`src/rtl/display_7_seg_pkg.sv`:
```
// Shared segment encoding for display_7_seg: pattern type ordered {a,b,c,d,e,f,g}, 1 = lit.
// Glyph constants for digits 0-9, hex letters A-F and a blank digit.
package display_7_seg_pkg;

    typedef logic [6:0] seg_t;

    localparam seg_t SEG_0     = 7'b1111110;
    localparam seg_t SEG_1     = 7'b0110000;
    localparam seg_t SEG_2     = 7'b1101101;
    localparam seg_t SEG_3     = 7'b1111001;
    localparam seg_t SEG_4     = 7'b0110011;
    localparam seg_t SEG_5     = 7'b1011011;
    localparam seg_t SEG_6     = 7'b1011111;
    localparam seg_t SEG_7     = 7'b1110000;
    localparam seg_t SEG_8     = 7'b1111111;
    localparam seg_t SEG_9     = 7'b1111011;
    localparam seg_t SEG_A     = 7'b1110111;
    localparam seg_t SEG_B     = 7'b0011111;
    localparam seg_t SEG_C     = 7'b1001110;
    localparam seg_t SEG_D     = 7'b0111101;
    localparam seg_t SEG_E     = 7'b1001111;
    localparam seg_t SEG_F     = 7'b1000111;
    localparam seg_t SEG_BLANK = 7'b0000000;

endpackage

```
`src/rtl/display_7_seg_lut.sv`:
```
// Combinational 4-bit to seven-segment decode. Codes 10-15 show A-F when
// DISPLAY_7_SEG_HEX_EN is defined, otherwise they decode to a blank digit.
module display_7_seg_lut
    import display_7_seg_pkg::*;
(
    input  logic [3:0] i_binary,
    output seg_t       o_pattern
);

    always_comb begin
        // NOTE: the default branch also catches X/Z codes, so no latch is inferred and the digit blanks.
        o_pattern = SEG_BLANK;
        case (i_binary)
            4'd0:    o_pattern = SEG_0;
            4'd1:    o_pattern = SEG_1;
            4'd2:    o_pattern = SEG_2;
            4'd3:    o_pattern = SEG_3;
            4'd4:    o_pattern = SEG_4;
            4'd5:    o_pattern = SEG_5;
            4'd6:    o_pattern = SEG_6;
            4'd7:    o_pattern = SEG_7;
            4'd8:    o_pattern = SEG_8;
            4'd9:    o_pattern = SEG_9;
`ifdef DISPLAY_7_SEG_HEX_EN
            4'd10:   o_pattern = SEG_A;
            4'd11:   o_pattern = SEG_B;
            4'd12:   o_pattern = SEG_C;
            4'd13:   o_pattern = SEG_D;
            4'd14:   o_pattern = SEG_E;
            4'd15:   o_pattern = SEG_F;
`else
            4'd10, 4'd11, 4'd12,
            4'd13, 4'd14, 4'd15: o_pattern = SEG_BLANK;
`endif
            default: o_pattern = SEG_BLANK;
        endcase
    end

endmodule

```
`src/rtl/display_7_seg.sv`:
```
// Registered binary-to-seven-segment decoder: one clock of latency, glitch-free outputs.
// Build option DISPLAY_7_SEG_HEX_EN enables A-F glyphs for codes 10-15.
module display_7_seg
    import display_7_seg_pkg::*;
(
    input  logic       i_Clk,
    input  logic       i_Reset,
    input  logic [3:0] i_binary,
    output logic       o_Seg_a,
    output logic       o_Seg_b,
    output logic       o_Seg_c,
    output logic       o_Seg_d,
    output logic       o_Seg_e,
    output logic       o_Seg_f,
    output logic       o_Seg_g
);

    seg_t pattern_d;
    seg_t pattern_q;

    display_7_seg_lut u_lut (
        .i_binary  (i_binary),
        .o_pattern (pattern_d)
    );

    always_ff @(posedge i_Clk) begin
        // NOTE: non-blocking assignment keeps all seven segments updating together on the same edge.
        if (i_Reset) begin
            pattern_q <= SEG_BLANK;
        end else begin
            pattern_q <= pattern_d;
        end
    end

    assign {o_Seg_a, o_Seg_b, o_Seg_c, o_Seg_d, o_Seg_e, o_Seg_f, o_Seg_g} = pattern_q;

endmodule

```
`config.mk`:
```
export PLATFORM = asap7
export DESIGN_NAME = display_7_seg
export DESIGN_NICKNAME = d
export VERILOG_FILES = /design/src/rtl/display_7_seg_pkg.sv /design/src/rtl/display_7_seg_lut.sv /design/src/rtl/display_7_seg.sv
export SDC_FILE = /design/constraint.sdc
export NUM_CORES = 1
export LEC_CHECK = 0
export BUFFER_PORTS_ARGS = -buffer_cell BUFx2_ASAP7_75t_R
export CAP_MARGIN = 20
export CORE_AREA = 2.5 2.5 6.6 6.8
export CORNER = BC
export DETAILED_ROUTE_END_ITERATION = 7
export DIE_AREA = 0 0 9.1 9.3
export PLACE_DENSITY_LB_ADDON = 0.25
export SLEW_MARGIN = 0
export SYNTH_ARGS = -nofsm -noshare
export SYNTH_HDL_FRONTEND = slang
export SYNTH_SLANG_ARGS = --single-unit
```
`constraint.sdc`:
```
# times in ps, capacitances in fF
create_clock -name i_Clk -period 130 [get_ports i_Clk]
set_input_delay 32.5 -clock i_Clk [delete_from_list [all_inputs] [get_ports i_Clk]]
set_output_delay 32.5 -clock i_Clk [all_outputs]
set_load 10 [all_outputs]
```
==> results of run 1 <==
==> stage by stage <==
stage                     area, µm²  cells  utilization
final                          7.28     91        0.444
after global routing           7.28     91        0.444
after CTS                      7.26     91        0.443
after detailed placement       6.97     87        0.425
after global placement         6.97     87        0.425
after floorplan                5.25     44            -
==> routing by layer <==
metal | up-vias | GRT usage | share of wire
M1 | 170 | - | -
M2 | 159 | 0.0285 | 0.42
M3 | 21 | 0.0211 | 0.34
M4 | 5 | 0.00645 | 0.14
M5 | 0 | 0.0153 | 0.077
M6 | 0 | 0 | 0
M7 | - | 0 | 0
==> worst max-delay path, stage by stage (launching register included) <==
cell and delay (ps):
DFFHQNx1 34, INVx1 7, BUFx2 25
==> placed cells by master (no fill, tap or decap), types with 3 or more instances in the layout <==
cell type  synthesis  routed
BUFx3              1       5
AO21x1             4       4
OA21x2             8       8
DFFHQNx1           7       7
AOI21x1            3       3
BUFx2              0      15
INVx1             11      11
==> final timing paths <==
path / depth (start not counted) / from / endpoint / slack, ps
worst max-delay path: 2 / pattern_q[0] / o_Seg_g / 4
worst min-delay path: 2 / i_Reset / pattern_q[6] / 17
==> cell usage after synthesis <==
cell      count
AND3x1        1
AO21x1        4
AOI21x1       3
BUFx3         1
BUFx6f        2
DFFHQNx1      7
INVx1        11
INVx2         1
NAND2x1       1
NOR2x1        1
OA21x2        8
OA22x2        1
OR2x6         1
OR3x1         1
OR3x2         1
==> logic make-up (layout without fill, tap and decap cells) <==
family | Yosys count | after routing | synth area share
flip-flops | 7 | 7 | 0.389
AND/OR/NAND/NOR | 6 | 6 | 0.119
buffers and inverters | 15 | 32 | 0.175
AO/OA/AOI/OAI | 16 | 16 | 0.317
==> area by class of cell <==
type,count,area (µm²),area share
clock buffers,4,0.292,0.0401
flip-flops and latches,7,2.04,0.281
repair buffers,16,1.24,0.170
multi-input cells,22,2.29,0.315
well taps,30,0.875,0.120
inverters,12,0.539,0.0741
==> where the power goes <==
group | total (mW) | leakage [nW] | switching, mW | internal [mW]
combinational | 0.0635 | 2.58 | 0.0381 | 0.0254
clock | 0.0677 | 0.174 | 0.0272 | 0.0404
sequential | 0.0886 | 1.12 | 0.00143 | 0.0872
total | 0.220 | 3.88 | 0.0668 | 0.153
==> flow_summary.toml, run 1 <==
[sta]
finalMaxSlewViolations = 0
tightest_slew_ps = 35.5
setup_viol = 0
fin_crit_sh = 0.970
setup_ws_ps = 3.94
min_period_ps = 126
max_freq_mhz = 7930
rsz0062_at_grt = "false"
hold_ws_ps = 17.1
hold_viol = 0
max_slew_margin = 0.889
setup_tns_ps = 0

[cells_and_area]
fin_nets = 68
syn2layout_area_growth_pct = 38.6
top_regs = "pattern_q: 7 flops"
diodes = 0
nFillCells = 105
regMostFlops = "pattern_q"
largest_reg_flops = 7
drive_above_1_share = 0.525

[global_route]
grt_first_pass_wirelength_um = 144
grt_util_all_layers = 0.0142
grt_max_degree = 9
gr-total-overflow = 0
grt_pass1_vias = 318

[logic_synthesis]
synthTopCellsByArea = "DFFHQNx1 (39%), OA21x2 (16%), INVx1 (9.2%)"
synth_seq_cells = 7
yosysUniqueCellTypes = 15
ys_warn_count = 1
syn_nets = 50
yosysTopAreaCell = "DFFHQNx1"
synth_cells = 44
synth_top_area_frac = 0.389
synth.avg_cell_area_um2 = 0.119
netlist_area_um2 = 5.25
synth-seq-area-share = 0.389

[floorplanning]
die_h_um = 9.30
fp.dieW_um = 9.10
rows = 15
start_util = 0.320
ioPinCount = 13
dieArea_um2 = 84.6
core_region_area_um2 = 16.4

[routing]
drc = 0
wl_per_cell_um = 1.00
drt_iter0_drc = 12
wl_m3_um = 31
vias = 355
ant_nets = 0
routed_via_density = 3.90
wl_um = 91
dr.pass1.iters = 2
wl_m4_um = 13
m2_length_um = 38

[job]
maxCapViolCount = 0

[min_path]
min_path_type = "input port to register"

[placed_design]
place.gp.congestion = 0.457
dpl.hpwl_um = 84.7
dp_slack_ps = 4.48
io_buffer_count = 12

[clocking]
clock-sinks = 7
cts_setup_buffers = 0
cts_resized = 0
cts_buffer_depth = 2
clkTransAtPathRegs_ps = 10
root_buffer = "BUFx2"
cts_hold_buf = 0
ctsHtreeMaxLevel = 1
cts_tree = "done"
cts_buffers = 3

[power_and_ir_drop]
power_density_nw_per_um2 = 30200
leakage_nw = 3.88
ir_drop_uv = 6280
p_total_mw = 0.220

[setup_path]
worstPathMaxFanout = 1
cp-end-kind = "output pin"
critPathKind = "register to output pin"
arrival_ps = 94
critical_path_required_ps = 98
cp-start-kind = "register"

[outcome]
status = "finished, final reports clean"
Note: power is estimated with default switching activity, not from simulation.
==> inputs of run 2 (changes only) <==
--- a/config.mk
+++ b/config.mk
@@ -5,6 +5,7 @@
 export SDC_FILE = /design/constraint.sdc
 export NUM_CORES = 1
 export LEC_CHECK = 0
+export ABC_AREA = 1
 export BUFFER_PORTS_ARGS = -buffer_cell BUFx2_ASAP7_75t_R
 export CAP_MARGIN = 20
 export CORE_AREA = 2.5 2.5 6.6 6.8
==> flow_summary.toml, run 2 <==
[setup_path]
critical_path_required_ps = 98
critPathKind = "register to output pin"
worstPathMaxFanout = 1
cp-start-kind = "register"
cp_cell_sequence = "INVx1, BUFx2"
arrival_ps = 94
cp_slowest_cell = "DFFHQNx1"
cp-end-kind = "output pin"
critPathMaxStageDelay_ps = 34

[logic_synthesis]
yosysMostFrequentCell = "INVx1"
synth-seq-area-share = 0.391
ys_warn_count = 1
yosysTopAreaCell = "DFFHQNx1"
synth_seq_cells = 7
syn_nets = 51
synth_top_area_frac = 0.391
netlist_area_um2 = 5.22
synth_cells = 45
yosysUniqueCellTypes = 11
synthTopCellsByArea = "DFFHQNx1 (39%), AOI21x1 (20%), INVx1 (12%)"
synth.avg_cell_area_um2 = 0.116
async_flop_share = 0
synthTopCellsByCount = "INVx1 (14), AOI21x1 (9), DFFHQNx1 (7)"
synth_top_flop_cell = "DFFHQNx1"

[cells_and_area]
layout.cells.non_filler = 89
fin_area_um2 = 7.06
mostFrequentLayoutCells = "INVx1 (14), BUFx2 (14), AOI21x1 (9)"
top_regs = "pattern_q: 7 flops"
final_util = 0.430
regMostFlops = "pattern_q"
largest_reg_flops = 7
diodes = 0
syn2layout_area_growth_pct = 35.2
drive_above_1_share = 0.322
fin_nets = 66

[clocking]
cts_buffers = 3
ctsHtreeMaxLevel = 1
root_buffer = "BUFx2"
clkTransAtPathRegs_ps = 11
clock-sinks = 7
cts_setup_buffers = 0
cts_tree = "done"
cts_buffer_depth = 2

[job]
maxCapViolCount = 0

[global_route]
grt_util_all_layers = 0.0139
grt_pass1_vias = 308
grt_max_degree = 7
grt_first_pass_wirelength_um = 136
gr-total-overflow = 0

[sta]
setup_ws_ps = 3.17
setup_tns_ps = 0
hold_ws_ps = 10.8
min_period_ps = 127
max_slew_margin = 0.818
max_freq_mhz = 7880
finalMaxSlewViolations = 0
fin_crit_sh = 0.976
hold_viol = 0
tightest_slew_ps = 58.3
setup_viol = 0

[floorplanning]
dieArea_um2 = 84.6
ioPinCount = 13
die_h_um = 9.30
fp.dieW_um = 9.10
rows = 15
core_region_area_um2 = 16.4
start_util = 0.318

[routing]
vias = 355
ant_nets = 0
routed_via_density = 3.99
m2_length_um = 30
wl_per_cell_um = 0.966
drc = 0
drt_iter0_drc = 0
wl_m4_um = 13
wl_m3_um = 31
dr.pass1.iters = 1
wl_um = 86

[placed_design]
dp_slack_ps = 7.99
dpl.cell_count = 85
place.gp.congestion = 0.463
io_buffer_count = 12
dpl_cell_area_um2 = 6.74
dpl.hpwl_um = 78.3

[power_and_ir_drop]
leakage_nw = 3.22
ir_drop_uv = 4790
p_total_mw = 0.217
power_density_nw_per_um2 = 30700

[outcome]
status = "finished, final reports clean"

[min_path]
hold_end = "pattern_q[6]"
min_path_type = "input port to register"
hp-start = "i_Reset"
min_path_cells = 2
## run 2: cell types whose count changed in the layout (fill, tap and decap cells not counted), moves of 2 or more
cell | previous run | this run
AO21x1 | 4 | 1
AOI21x1 | 3 | 9
BUFx3 | 5 | 2
INVx1 | 11 | 14
NAND2x1 | 1 | 3
NOR2x1 | 1 | 4
NOR2x2 | 0 | 2
OA21x2 | 8 | 0
OAI21x1 | 0 | 2
## run 2: cell families (layout without fill, tap and decap cells)
group / count (synthesis) / after routing / share of synthesized area
flip-flops: 7 / 7 / 0.391
AO/OA/AOI/OAI: 12 / 12 / 0.263
buffers and inverters: 17 / 31 / 0.173
AND/OR/NAND/NOR: 9 / 9 / 0.173
## run 2: how the worst max path moves through the flow
stage | start | slack [ps] | depth (start not counted) | end
6_report | pattern_q[5] | 3 | 2 | o_Seg_b
5_1_grt | pattern_q[4] | -0.2 | 2 | o_Seg_c
4_1_cts | pattern_q[4] | 2 | 2 | o_Seg_c
3_5_place_dp | i_binary[1] | 8 | 5 | pattern_q[6]
3_3_place_gp | i_binary[1] | 9 | 5 | pattern_q[6]
2_1_floorplan | i_binary[0] | 27 | 5 | pattern_q[6]
## run 2: critical path: cells and delay by family (launching register included)
| family | cells | cell delay (ps) |
|---|---|---|
| buffers and inverters | 2 | 32 |
| flip-flops | 1 | 34 |
## run 2: layout make-up
class	count	area, µm²
fill	89	9.35
timing repair buffer	12	0.904
tap	30	0.875
multi-input combinational	21	2.27
sequential	7	2.04
clock buffer	4	0.292
inverter	15	0.671
## run 2: layer usage
layer / up-vias / track usage / share of wire
M7: - / 0 / 0
M5: 0 / 0.0196 / 0.10
M3: 19 / 0.0200 / 0.36
M2: 170 / 0.0217 / 0.35
M6: 0 / 0 / 0
M1: 157 / - / -
M4: 9 / 0.00943 / 0.15
## run 2: repair_timing
action	4_1_cts	5_1_grt
setup endpoints to repair	0	2
endpoints found under the hold margin	0	0
resized for setup	0	2
hold buffers	0	0
## run 2: report_power, final
part | internal [mW] | leakage (nW) | switching, mW
clock network | 0.0405 | 0.174 | 0.0294
logic | 0.0160 | 1.92 | 0.0424
registers | 0.0870 | 1.12 | 0.00144
total | 0.144 | 3.22 | 0.0732
==> inputs of run 3 (changes only) <==
--- a/config.mk
+++ b/config.mk
@@ -13,6 +13,7 @@
 export DETAILED_ROUTE_END_ITERATION = 7
 export DIE_AREA = 0 0 9.1 9.3
 export PLACE_DENSITY_LB_ADDON = 0.25
+export RECOVER_POWER = 100
 export SLEW_MARGIN = 0
 export SYNTH_ARGS = -nofsm -noshare
 export SYNTH_HDL_FRONTEND = slang
==> flow_summary.toml, run 3 (synthesis gave the netlist of run 2 again) <==
[clocking]
cts_tree = "done"
root_buffer = "BUFx2"
cts_hold_buf = 0
clock-sinks = 7
ctsHtreeMaxLevel = 1
cts_buffers = 3
clkTransAtPathRegs_ps = 11
cts_buffer_depth = 2
cts_setup_buffers = 0

[placed_design]
dpl.hpwl_um = 78.3
place.gp.congestion = 0.463
io_buffer_count = 12
dpl.cell_count = 85

[sta]
min_period_ps = 127
finalMaxSlewViolations = 0
tightest_slew_ps = 58.9
fin_crit_sh = 0.976
setup_tns_ps = 0
hold_viol = 0
setup_viol = 0
max_slew_margin = 0.816
max_freq_mhz = 7880

[global_route]
grt_util_all_layers = 0.0139
grt_max_degree = 7
gr-total-overflow = 0
grt_first_pass_wirelength_um = 136
grt_pass1_vias = 308

[cells_and_area]
layout.cells.non_filler = 89
nFillCells = 89
drive_above_1_share = 0.305
diodes = 0
largest_reg_flops = 7
regMostFlops = "pattern_q"
fin_nets = 66
syn2layout_area_growth_pct = 34.1
mostFrequentLayoutCells = "INVx1 (14), BUFx2 (14), AOI21x1 (9)"
top_regs = "pattern_q: 7 flops"

[setup_path]
critical_path_required_ps = 98
cp-end-kind = "output pin"
arrival_ps = 94
cp-start-kind = "register"
worstPathMaxFanout = 1
critPathKind = "register to output pin"

[floorplanning]
fp.dieW_um = 9.10
core_region_area_um2 = 16.4
ioPinCount = 13
rows = 15
dieArea_um2 = 84.6
die_h_um = 9.30
start_util = 0.318

[routing]
wl_per_cell_um = 0.966
wl_um = 86
drt_iter0_drc = 0
routed_via_density = 3.99
dr.pass1.iters = 1
vias = 355
ant_nets = 0
drc = 0

[min_path]
min_path_type = "input port to register"

[power_and_ir_drop]
power_density_nw_per_um2 = 30900
leakage_nw = 3.17
ir_drop_uv = 4790

[outcome]
status = "finished, final reports clean"

[job]
maxCapViolCount = 0
## run 3: final cells by class
cell class                 instances  area, µm²  share of cell area
inverter                          15      0.671              0.0958
multi-input combinational         21       2.22               0.317
clock buffer                       4      0.292              0.0417
sequential                         7       2.04               0.292
tap                               30      0.875               0.125
timing repair buffer              12      0.904               0.129
## run 3: where the power goes
group	internal, mW	switching (mW)	leakage (nW)
Clock	0.0405	0.0294	0.174
Combinational	0.0158	0.0420	1.88
Sequential	0.0870	0.00144	1.12
Total	0.143	0.0728	3.17
## run 3: what timing repair did
| item | CTS | global route |
|---|---|---|
| gates resized for setup | 0 | 2 |
| setup endpoints to repair | 0 | 2 |
| hold endpoints to repair | 0 | 0 |
## run 3: per-layer routing
layer,track usage,vias to the layer above,wire length [µm]
M5,0.0196,0,9
M2,0.0217,172,31
M7,0,-,0
M4,0.00943,9,13
M6,0,0,0
M1,-,157,-
M3,0.0200,17,31
## run 3: worst max-delay path: stages, from the launching register on
cell and delay, ps:
DFFHQNx1 34, INVx1 7, BUFx2 25
## run 3: metrics by stage
step	power (mW)	hold WS, ps	instance area [µm²]	setup slack, ps	util
floorplan	0.138	27.2	5.22	26.7	-
detailed placement	0.149	40.5	6.74	7.99	0.411
global placement	0.149	40.5	6.74	8.86	0.411
finish	0.216	10.8	7.00	3.17	0.427
global route	0.222	10.3	7.00	-0.223	0.427
CTS	0.218	10.4	7.03	1.95	0.428
## run 3: path summary, 6_finish.rpt
check  slack (ps)  depth (start not counted)          from           end
min            11                          2       i_Reset  pattern_q[6]
max             3                          2  pattern_q[5]       o_Seg_b
